Note: the PDK is modified. The flow below ran on IHP SG13G2 with a modified .lib file, in which the cells' delays, pin capacitances and power were randomly rescaled. The results are therefore not those of the original IHP SG13G2. The other PDK files (.lef, .gds, wire RC) are unchanged.

### src/rtl/rom_arbiter.sv
// rom_arbiter: two-port (fetch/data) arbiter and registered address driver for a combinational ROM; define ROM_ARB_RR_EN for round-robin
module rom_arbiter #(
  parameter int ADDR_W    = 16,
  parameter int DATA_W    = 32,
  parameter int ROM_DEPTH = 10,
  parameter int MAX_WAIT  = 4
) (
  input  logic              CLK,
  input  logic              RST,
  input  logic              f_req,
  input  logic [ADDR_W-1:0] f_addr,
  output logic              f_gnt,
  output logic              f_rvalid,
  output logic [DATA_W-1:0] f_rdata,
  output logic              f_err,
  input  logic              d_req,
  input  logic [ADDR_W-1:0] d_addr,
  output logic              d_gnt,
  output logic              d_rvalid,
  output logic [DATA_W-1:0] d_rdata,
  output logic              d_err,
  output logic [ADDR_W-1:0] rom_addr,
  input  logic [DATA_W-1:0] rom_data,
  output logic              busy
);
  typedef enum logic {IDLE, ACCESS} state_t;
  state_t r_state;
  logic   r_owner;
  logic   w_pick_d;
  logic   w_oor;
  assign w_oor = rom_addr >= ADDR_W'(ROM_DEPTH);
  assign busy  = r_state == ACCESS;
`ifdef ROM_ARB_RR_EN
  logic r_last_owner;
  assign w_pick_d = d_req & (~f_req | ~r_last_owner);
  // remember the most recent winner so contention alternates
  always_ff @(posedge CLK)
    if (RST) r_last_owner <= 1'b1;
    else if (r_state == IDLE && (f_req || d_req)) r_last_owner <= w_pick_d;
`else
  localparam int WAIT_W = $clog2(MAX_WAIT + 1);
  logic [WAIT_W-1:0] r_wait_cnt;
  assign w_pick_d = d_req & (~f_req | (r_wait_cnt == WAIT_W'(MAX_WAIT)));
  // count F grants that bypass a waiting D; D is forced once the count hits MAX_WAIT
  always_ff @(posedge CLK)
    if (RST) r_wait_cnt <= '0;
    else if (r_state == IDLE) begin
      if (!d_req || w_pick_d) r_wait_cnt <= '0;
      else if (f_req && r_wait_cnt != WAIT_W'(MAX_WAIT)) r_wait_cnt <= r_wait_cnt + 1'b1;
    end
`endif
  // grant in IDLE, return the ROM word to the owner in ACCESS
  always_ff @(posedge CLK)
    if (RST) begin
      r_state  <= IDLE;
      r_owner  <= 1'b0;
      rom_addr <= '0;
      f_gnt    <= 1'b0;
      d_gnt    <= 1'b0;
      f_rvalid <= 1'b0;
      d_rvalid <= 1'b0;
      f_err    <= 1'b0;
      d_err    <= 1'b0;
      f_rdata  <= '0;
      d_rdata  <= '0;
    end else begin
      f_gnt    <= 1'b0;
      d_gnt    <= 1'b0;
      f_rvalid <= 1'b0;
      d_rvalid <= 1'b0;
      f_err    <= 1'b0;
      d_err    <= 1'b0;
      if (r_state == IDLE) begin
        if (f_req || d_req) begin
          rom_addr <= w_pick_d ? d_addr : f_addr;
          r_owner  <= w_pick_d;
          f_gnt    <= ~w_pick_d;
          d_gnt    <= w_pick_d;
          r_state  <= ACCESS;
        end
      end else begin
        if (r_owner) begin
          d_rdata  <= rom_data;
          d_rvalid <= 1'b1;
          d_err    <= w_oor;
        end else begin
          f_rdata  <= rom_data;
          f_rvalid <= 1'b1;
          f_err    <= w_oor;
        end
        r_state <= IDLE;
      end
    end
endmodule

### config.mk
export PLATFORM = ihp-sg13g2
export DESIGN_NAME = rom_arbiter
export DESIGN_NICKNAME = d
export VERILOG_FILES = /design/src/rtl/rom_arbiter.sv
export SDC_FILE = /design/constraint.sdc
export NUM_CORES = 1
export LEC_CHECK = 0
export ABC_CLOCK_PERIOD_IN_PS = 1300
export BUFFER_PORTS_ARGS = -buffer_cell sg13g2_buf_2
export CAP_MARGIN = 20
export CORE_AREA = 18 18 176 179
export DETAILED_ROUTE_END_ITERATION = 8
export DIE_AREA = 0 0 194 197
export LIB_FILES = /design/modified/sg13g2_stdcell_typ_1p20V_25C.lib
export SLEW_MARGIN = 20
export SYNTH_ARGS = -nofsm -noshare
export SYNTH_HDL_FRONTEND = slang
export SYNTH_SLANG_ARGS = --single-unit
### constraint.sdc
create_clock -name CLK -period 1.3 [get_ports CLK]
set_input_delay 0 -clock CLK [delete_from_list [all_inputs] [get_ports CLK]]
set_output_delay 0 -clock CLK [all_outputs]
set_load 0.01 [all_outputs]
### ihp-sg13g2_excerpts/config.mk
# Some lines of ihp-sg13g2/config.mk
# The design's config.mk overrides what is set with ?=.
export DONT_USE_CELLS += \
sg13g2_lgcp_1 \
sg13g2_sighold \
sg13g2_slgcp_1 \
sg13g2_dfrbp_2
export IO_PLACER_V ?= Metal2
export IO_PLACER_H ?= Metal3
export CORE_MARGIN ?= 17.5
export PLACE_DENSITY ?= 0.65
export MIN_ROUTING_LAYER    ?= Metal2
export MAX_ROUTING_LAYER    ?= Metal5
### ihp-sg13g2_excerpts/tech.lef
# Some lines of ihp-sg13g2/lef/sg13g2_tech.lef
LAYER Metal1
  TYPE ROUTING ;
  DIRECTION HORIZONTAL ;
  PITCH 0.42 ;
  WIDTH 0.16 ;
END Metal1
LAYER Metal2
  TYPE ROUTING ;
  DIRECTION VERTICAL ;
  PITCH 0.48 ;
  WIDTH 0.20 ;
END Metal2
LAYER Metal3
  TYPE ROUTING ;
  DIRECTION HORIZONTAL ;
  PITCH 0.42 ;
  WIDTH 0.20 ;
END Metal3
LAYER Metal4
  TYPE ROUTING ;
  DIRECTION VERTICAL ;
  PITCH 0.48 ;
  WIDTH 0.20 ;
END Metal4
LAYER Metal5
  TYPE ROUTING ;
  DIRECTION HORIZONTAL ;
  PITCH 0.42 ;
  WIDTH 0.20 ;
END Metal5
# Some lines of ihp-sg13g2/lef/sg13g2_stdcell.lef
SITE CoreSite
  CLASS CORE ;
  SIZE 0.48 BY 3.78 ;
END CoreSite
### ihp-sg13g2_excerpts/setRC.tcl
# Some lines of ihp-sg13g2/setRC.tcl
# Resistance in kohm and capacitance in pF, per um of wire. Final timing uses extracted values instead.
set_layer_rc -layer Metal2 -resistance 2.53519E-03 -capacitance 1.69121E-04
set_layer_rc -layer Metal3 -resistance 1.54329E-03 -capacitance 1.82832E-04
set_layer_rc -layer Metal4 -resistance 6.31424E-04 -capacitance 1.66454E-04
set_layer_rc -layer Metal5 -resistance 6.84051E-04 -capacitance 8.57431E-05
set_wire_rc -signal -resistance 2.07259E-03 -capacitance 1.73072E-04
set_wire_rc -clock -resistance 2.48603E-03 -capacitance 1.44812E-04
### ihp-sg13g2_excerpts/modified/cells.lib
/* modified .lib (not the original values) */
/* An excerpt, not the whole library; the values are the modified ones that the flow read. Cells:
   for some kinds of gate, the type with the most instances after synthesis. It also covers part of
   the worst setup path after synthesis. Delay tables are given for some arcs of that path, cut to
   the rows and columns near its slews and loads. Of an arc's conditions, only those that set its
   delay on the path are kept. Further tables are examples, with their first few index points only.
   Other cells, attributes and tables are omitted. */
/* /design/modified/sg13g2_stdcell_typ_1p20V_25C.lib (modified) */
library (sg13g2_stdcell_typ_1p20V_25C) {
  delay_model : table_lookup;
  capacitive_load_unit (1,pf);
  leakage_power_unit : "1pW";
  time_unit : "1ns";
  voltage_unit : "1V";
  input_threshold_pct_fall : 50;
  input_threshold_pct_rise : 50;
  nom_voltage : 1.2;
  output_threshold_pct_fall : 50;
  output_threshold_pct_rise : 50;
  slew_lower_threshold_pct_fall : 20;
  slew_lower_threshold_pct_rise : 20;
  slew_upper_threshold_pct_fall : 80;
  slew_upper_threshold_pct_rise : 80;
  power_lut_template (POWER_7x7ds1) {
    variable_1 : input_transition_time;
    variable_2 : total_output_net_capacitance;
  }
  lu_table_template (TIMING_DELAY_7x7ds1) {
    variable_1 : input_net_transition;
    variable_2 : total_output_net_capacitance;
  }
  power_lut_template (passive_POWER_7x1ds1) {
    variable_1 : input_transition_time;
  }
  cell (sg13g2_a21o_2) {
    area : 14.5152;
    pin (X) {
      direction : "output";
      function : "((A1*A2)+B1)";
      max_capacitance : 0.6;
      timing () {
        related_pin : "A1";
        timing_sense : positive_unate;
        timing_type : combinational;
        when : "!B1";
        cell_rise (TIMING_DELAY_7x7ds1) {
          index_1 ("0.0966, 0.174");
          index_2 ("0.001, 0.0468");
          values ( \
            "0.11285, 0.183792", \
            "0.137665, 0.209912" \
          );
        }
      }
    }
    pin (A1) {
      direction : "input";
      capacitance : 0.00420316;
    }
    pin (A2) {
      direction : "input";
      capacitance : 0.00419395;
    }
    pin (B1) {
      direction : "input";
      capacitance : 0.00398537;
    }
  }
  cell (sg13g2_a21oi_1) {
    area : 9.072;
    cell_leakage_power : 74.41;
    pin (Y) {
      direction : "output";
      function : "!((A1*A2)+B1)";
      max_capacitance : 0.3;
      internal_power () {
        related_pin : "B1";
        rise_power (POWER_7x7ds1) {
          index_1 ("0.0186, 0.0966, 0.174");
          index_2 ("0.001, 0.0234, 0.039");
          values ( \
            "0.00324103, 0.00388768, 0.00382803", \
            "0.00315512, 0.00352801, 0.00359743", \
            "0.00337768, 0.00341738, 0.00350338" \
          );
        }
      }
    }
    pin (A1) {
      direction : "input";
      capacitance : 0.00437018;
    }
    pin (A2) {
      direction : "input";
      capacitance : 0.00442176;
    }
    pin (B1) {
      direction : "input";
      capacitance : 0.00417352;
    }
  }
  cell (sg13g2_and2_1) {
    area : 9.072;
    cell_leakage_power : 93.5748;
    pin (X) {
      direction : "output";
      function : "(A*B)";
      max_capacitance : 0.3;
      timing () {
        related_pin : "A";
        timing_sense : positive_unate;
        timing_type : combinational;
        cell_rise (TIMING_DELAY_7x7ds1) {
          index_1 ("0.0186, 0.0966, 0.174");
          index_2 ("0.001, 0.0234");
          values ( \
            "0.0609937, 0.124275", \
            "0.0906082, 0.154785", \
            "0.110042, 0.174979" \
          );
        }
      }
    }
    pin (A) {
      direction : "input";
      capacitance : 0.00366129;
    }
    pin (B) {
      direction : "input";
      capacitance : 0.00365201;
    }
  }
  cell (sg13g2_buf_1) {
    area : 7.2576;
    cell_leakage_power : 97.079;
    pin (X) {
      direction : "output";
      function : "A";
      max_capacitance : 0.3;
    }
    pin (A) {
      direction : "input";
      capacitance : 0.002535;
    }
  }
  cell (sg13g2_buf_8) {
    area : 23.5872;
    pin (X) {
      direction : "output";
      function : "A";
      max_capacitance : 2.4;
      timing () {
        related_pin : "A";
        timing_sense : positive_unate;
        timing_type : combinational;
        cell_rise (TIMING_DELAY_7x7ds1) {
          index_1 ("0.0186, 0.0966");
          index_2 ("0.001, 0.1872");
          values ( \
            "0.0519595, 0.119701", \
            "0.087121, 0.155956" \
          );
        }
      }
    }
    pin (A) {
      direction : "input";
      capacitance : 0.00959367;
    }
  }
  cell (sg13g2_dfrbpq_1) {
    area : 48.9888;
    cell_leakage_power : 301.204;
    pin (Q) {
      direction : "output";
      function : "IQ";
      max_capacitance : 0.3;
      timing () {
        related_pin : "CLK";
        timing_sense : non_unate;
        timing_type : rising_edge;
        cell_rise (TIMING_DELAY_7x7ds1) {
          index_1 ("0.0186, 0.0966");
          index_2 ("0.001, 0.0234, 0.039");
          values ( \
            "0.15006, 0.212694, 0.254277", \
            "0.186128, 0.249314, 0.291009" \
          );
        }
      }
    }
    pin (CLK) {
      direction : "input";
      capacitance : 0.00337901;
      internal_power () {
        rise_power (passive_POWER_7x1ds1) {
          index_1 ("0.0186, 0.0966, 0.174");
          values ( \
            "0.0150236, 0.0144983, 0.0145342" \
          );
        }
      }
    }
    pin (D) {
      direction : "input";
      capacitance : 0.00173194;
    }
    pin (RESET_B) {
      direction : "input";
      capacitance : 0.00620573;
    }
    ff (IQ,IQN) {
      clear : "RESET_B'";
      clocked_on : "CLK";
      next_state : "D";
    }
  }
  cell (sg13g2_inv_1) {
    area : 5.4432;
    cell_leakage_power : 42.2121;
    pin (Y) {
      direction : "output";
      function : "!(A)";
      max_capacitance : 0.3;
      timing () {
        related_pin : "A";
        timing_sense : negative_unate;
        timing_type : combinational;
        cell_rise (TIMING_DELAY_7x7ds1) {
          index_1 ("0.0186, 0.0966, 0.174");
          index_2 ("0.001, 0.0234");
          values ( \
            "0.0232381, 0.0959335", \
            "0.0450117, 0.143938", \
            "0.055889, 0.181964" \
          );
        }
      }
    }
    pin (A) {
      direction : "input";
      capacitance : 0.00421515;
    }
  }
  cell (sg13g2_nand2_1) {
    area : 7.2576;
    cell_leakage_power : 78.8082;
    pin (Y) {
      direction : "output";
      function : "!(A*B)";
      max_capacitance : 0.3;
      timing () {
        related_pin : "A";
        timing_sense : negative_unate;
        timing_type : combinational;
        cell_rise (TIMING_DELAY_7x7ds1) {
          index_1 ("0.0186, 0.0966, 0.174");
          index_2 ("0.001, 0.0234, 0.039");
          values ( \
            "0.0209006, 0.0799115, 0.119688", \
            "0.0402092, 0.119152, 0.160348", \
            "0.049845, 0.150243, 0.196359" \
          );
        }
      }
      internal_power () {
        related_pin : "B";
        rise_power (POWER_7x7ds1) {
          index_1 ("0.0186, 0.0966, 0.174");
          index_2 ("0.001, 0.0234");
          values ( \
            "0.0017647, 0.00189817", \
            "0.00162669, 0.00177502", \
            "0.00173194, 0.00171923" \
          );
        }
      }
    }
    pin (A) {
      direction : "input";
      capacitance : 0.00421346;
    }
    pin (B) {
      direction : "input";
      capacitance : 0.00434806;
    }
  }
  cell (sg13g2_nor2_1) {
    area : 7.2576;
    cell_leakage_power : 84.582;
    pin (Y) {
      direction : "output";
      function : "!(A+B)";
      max_capacitance : 0.3;
    }
    pin (A) {
      direction : "input";
      capacitance : 0.003588;
    }
    pin (B) {
      direction : "input";
      capacitance : 0.00344449;
    }
  }
  cell (sg13g2_nor2b_2) {
    area : 12.7008;
    pin (Y) {
      direction : "output";
      function : "!(A+!B_N)";
      max_capacitance : 0.6;
      timing () {
        related_pin : "B_N";
        timing_sense : positive_unate;
        timing_type : combinational;
        cell_rise (TIMING_DELAY_7x7ds1) {
          index_1 ("0.0186, 0.0966");
          index_2 ("0.001, 0.0468, 0.078");
          values ( \
            "0.116265, 0.316693, 0.449594", \
            "0.172544, 0.373148, 0.506471" \
          );
        }
      }
    }
    pin (A) {
      direction : "input";
      capacitance : 0.00669255;
    }
    pin (B_N) {
      direction : "input";
      capacitance : 0.00316295;
    }
  }
  cell (sg13g2_o21ai_1) {
    area : 9.072;
    cell_leakage_power : 81.0496;
    pin (Y) {
      direction : "output";
      function : "!((A1+A2)*B1)";
      max_capacitance : 0.3;
      timing () {
        related_pin : "A1";
        timing_sense : negative_unate;
        timing_type : combinational;
        cell_rise (TIMING_DELAY_7x7ds1) {
          index_1 ("0.0186, 0.0966, 0.174");
          index_2 ("0.001, 0.0234, 0.039");
          values ( \
            "0.0922413, 0.308605, 0.456758", \
            "0.131581, 0.353324, 0.501867", \
            "0.15716, 0.391596, 0.540683" \
          );
        }
      }
    }
    pin (A1) {
      direction : "input";
      capacitance : 0.0034727;
    }
    pin (A2) {
      direction : "input";
      capacitance : 0.00344082;
    }
    pin (B1) {
      direction : "input";
      capacitance : 0.00330592;
    }
  }
  cell (sg13g2_tiehi) {
    area : 7.2576;
    cell_leakage_power : 30.775;
    pin (L_HI) {
      direction : "output";
      function : "1";
    }
  }
  cell (sg13g2_xor2_1) {
    area : 14.5152;
    cell_leakage_power : 142.309;
    pin (X) {
      direction : "output";
      function : "(A^B)";
      max_capacitance : 0.3;
      timing () {
        related_pin : "A";
        timing_sense : non_unate;
        timing_type : combinational;
        cell_rise (TIMING_DELAY_7x7ds1) {
          index_1 ("0.0186, 0.0966");
          index_2 ("0.001, 0.0234, 0.039");
          values ( \
            "0.0528536, 0.1716, 0.25293", \
            "0.0786056, 0.20139, 0.282984" \
          );
        }
      }
    }
    pin (A) {
      direction : "input";
      capacitance : 0.00603253;
    }
    pin (B) {
      direction : "input";
      capacitance : 0.00539239;
    }
  }
}
Results with the modified .lib:
# Use of the excerpt's cells after synthesis
[synth_cell_usage]
columns = ["lib_cell", "count", "total_area_um2"]
rows = [
  ["nand2_1", 147, 1066.9],
  ["dfrbpq_1", 91, 4458.0],
  ["a21oi_1", 73, 662.3],
  ["buf_1", 19, 137.9],
  ["inv_1", 16, 87.1],
  ["nor2_1", 8, 58.1],
  ["o21ai_1", 4, 36.3],
  ["buf_8", 3, 70.8],
  ["nor2b_2", 3, 38.1],
  ["and2_1", 2, 18.1],
  ["a21o_2", 1, 14.5],
  ["xor2_1", 1, 14.5],
  ["tiehi", 1, 7.3],
  ["types not in the excerpt (15)", 51, 676.7],
  ["total", 420, 7346.4],
]

# Worst setup path after synthesis, arc by arc
# OpenSTA, ideal clock, no wires.
[synth_path_start]
kind = "reg2reg"
launch_clock_arrival_ns = 0.0000
[synth_arcs]
columns = ["lib_cell", "arc", "edges", "in_slew_ns", "fanout", "load_cap_pF", "cell_delay_ns"]
rows = [
  ["dfrbpq_1", "CLK to Q", "rise to rise", 0.0000, 4, 0.0155, 0.1819],
  ["nor2b_2", "B_N to Y", "rise to rise", 0.0699, 3, 0.0160, 0.2191],
  ["a21o_2", "A1 to X", "rise to rise", 0.1348, 1, 0.0098, 0.1388],
  ["buf_8", "A to X", "rise to rise", 0.0374, 9, 0.0553, 0.0803],
  ["buf_16", "A to X", "rise to rise", 0.0384, 10, 0.0797, 0.0755],
  ["a21oi_2", "A2 to Y", "rise to fall", 0.0320, 1, 0.0043, 0.0479],
  ["a221oi_1", "B2 to Y", "fall to rise", 0.0310, 1, 0.0017, 0.1077],
]
[synth_path_end]
arrival_ns = 0.8512
t_required_ns = 1.1689
path_slack_ns = 0.3177

Results with the modified .lib:
==> impl_metrics.toml <==
[detailed_routing]
post_drt_wl_per_cell_um = 23.98
detailedRoute.firstIterationViolations = 130
totalWireLength_um = 18510
wl_metal3_um = 8616
drc_errors = 0
routed-via-count = 3883
ant_nets = 0
detail_route.first_pass.iterations = 4
avgViaCountPerCell = 5.030
detailroute.wirelength.metal4_um = 359
wl_metal2_um = 9505

[clocking]
cts.htree.levels = 4
cts.sinks = 91
tritoncts = "built"
clkTransAtPathRegs_ps = 30
postCtsSetupRepairBufs = 0
clock_latency_late_sink_ps = 300
ctsRootBufferMaster = "sg13g2_buf_8"
cts_buffers = 17
clk_path_buf_depth = 2

[sta]
fin_ws_ps = 110.0
setup_viols_final = 0
unrepaired_setup_endpoints_after_global_routing = "false"
whs_ps = 75.89
period_share_pct = 91.54
fin_tns_setup_ps = 0
hold_viol = 0
finalMaxSlewViolations = 0
finalWorstPathRequiredPeriod_ps = 1190
tightest_slew_ps = 337.2
max_fanout_violation_count = 1
skew_final_ps = 18.72
slew-limit-headroom_pct = 86.55
clock.fmax_mhz = 840.3

[setup_path]
worstSetupEndpointType = "flip-flop"
cpMaxStageDelayCell = "sg13g2_nor2b_2"
worstPathCellList = "nor2b_2 -> a21o_2 -> buf_2 -> a21oi_2 -> a221oi_1"
timing.critical_path.arrival_ps = 1360
worst-endpoint-required_ps = 1470
path_delay_family = "compound AO/OA/AOI/OAI gates"
sum_of_buffers_and_inverters_on_the_critical_path = 1
worst-setup-path-type = "reg2reg"
path_max_fanout = 8
critPathLaunchType = "flip-flop"
critPathMaxStageDelay_ps = 240

[floorplanning]
coreArea_mm2 = 0.02500
placement_rows = 42
floorplan.die_area_mm2 = 0.03822
io_pins = 155
die-height_um = 197
taps = 0
floorplan.initialDensity_pct = 29.39
dieWidth_um = 194

[power_and_ir_drop]
leakagePower_nw = 534.9
vdd.ir_drop.worst_uv = 6655
powerDensity_mw_per_mm2 = 821.8

[layout]
mostFrequentLayoutCells = "173 x sg13g2_buf_2, 147 x sg13g2_nand2_1, 91 x sg13g2_tiehi"
synthToLayoutAreaGrowth_pct = 54.41
final.fill_count = 1488
final_net_count = 837
layout-drive-gt1-share_pct = 27.20
multi_input_area_mm2 = 0.002446
ff_latch_area_mm2 = 0.004460
leading_cell_type_in_the_layout_fill_and_taps_excluded = "sg13g2_buf_2"
num_antenna_cells = 0

[grt]
grt-ovfl-total = 0
grt_first_pass_wirelength_um = 27960
grt_pass1_vias = 4196
largest_net_degree_at_the_start_of_global_routing = 17
number_of_antenna_violations_at_the_first_check_in_global_routing = 0
grt_use_total_pct = 6.571

[placed_design]
port_buffers = 154
dp.final_hpwl_um = 13990
post-place-ws_ps = 97.79
place.gp.congestion = 0.5782

[synth]
xor_xnor_fraction_of_synth_area_pct = 0.1976
postSynthCellCount = 420
synth.distinct_cells = 28
simple_gate_share_of_the_synthesized_area_pct = 18.00
synth.cell_area_mm2 = 0.007347
synthesis.area_per_instance_um2 = 17.49
synthFlopType = "sg13g2_dfrbpq_1"
muxShareOfSynthArea_pct = 0
dominant_combinational_cell_family_by_area_after_synthesis = "simple AND/OR/NAND/NOR gates"
synth_compound_gate_area_share_pct = 15.09
yosysSeqAreaShare_pct = 60.68
ys.warnings.count = 1
yosys_register_bits = 91

[flow_run]
cap_violations = 0

[run_status]
violations = "fanout limit"
status = "complete, but fails checks"

[worst_hold_path]
hp-class = "in2reg"
[sequential cells by signal, indices dropped and copies added (netlist names)]
signal and cells:
f_gnt 1, d_gnt 1, d_rdata 32, r_wait_cnt 3
d_rvalid 1, f_rvalid 1, r_owner 1, rom_addr 16
f_err 1, f_rdata 32, d_err 1, busy 1
[cell type report]
cell class | count | share of cell area [%]
Clock buffer | 22 | 7.006
Inverter | 17 | 0.8637
Multi-Input combinational cell | 280 | 21.56
Sequential cell | 91 | 39.32
Tie cell | 91 | 5.822
Timing Repair Buffer | 271 | 25.43
[cell usage after synthesis, drive strengths merged (2+ instances only)]
cell type / instances / area share, %
a21oi: 82 / 11
a221oi: 16 / 3.2
a22oi: 3 / 0.44
and2: 2 / 0.25
buf: 31 / 4.6
dfrbpq: 91 / 61
inv: 17 / 1.3
nand2: 148 / 15
nor2: 9 / 0.94
nor2b: 6 / 0.89
nor3: 2 / 0.25
nor4: 3 / 0.44
o21ai: 4 / 0.49
[worst reg2reg max path: cells and delay by family (launching register included)]
family	cells	stage delay, ps
buffers and inverters	1	200
AO/OA/AOI/OAI	3	440
flip-flops	1	200
AND/OR/NAND/NOR	1	240
[routing by layer]
metal,track usage [%],share of wire (%)
Metal2,15.06,51
Metal3,11.27,47
Metal4,0.2961,1.9
Metal5,0,0.15
[timing repair]
action | CTS | global route
hold buffers | 65 | 0
gates resized for setup | 0 | 1
endpoints found under the hold margin | 82 | 0
setup endpoints to repair | 0 | 2
[per-stage QoR]
step	instances	power (mW)	area, um^2	utilization [%]
after detailed placement	685	6.085	9486	37.95
final	772	9.322	11340	45.38
after global routing	772	9.587	11340	45.38
after global placement	685	6.081	9486	37.95
after CTS	772	9.389	11340	45.38
after floorplan	510	5.799	8000	-
[power breakdown]
part           internal, mW  total [mW]  switching (mW)
combinational         0.377       0.745           0.368
clock                  2.19        3.14           0.952
sequential             5.38        5.44          0.0632
total                  7.94        9.32            1.38
[cells by family (layout without fill, tap and decap cells)]
group / after synthesis / in the layout
and+or+nand+nor: 173 / 173
AOI/OAI and AO/OA: 106 / 106
DFF: 91 / 91
buffers and inverters: 48 / 310
other: 1 / 91
xor gates and xnor gates: 1 / 1
[final timing paths]
| check | from | to | slack [ps] | cells past startpoint |
|---|---|---|---|---|
| max reg2reg | r_wait_cnt[2] | rom_addr[10] | 110 | 5 |
| min reg2reg | f_rdata[1] | f_rdata[1] | 290 | 2 |
| max | r_wait_cnt[2] | rom_addr[10] | 110 | 5 |
| min | f_req | r_wait_cnt[1] | 80 | 5 |
Power figures use the tool's default switching activity.
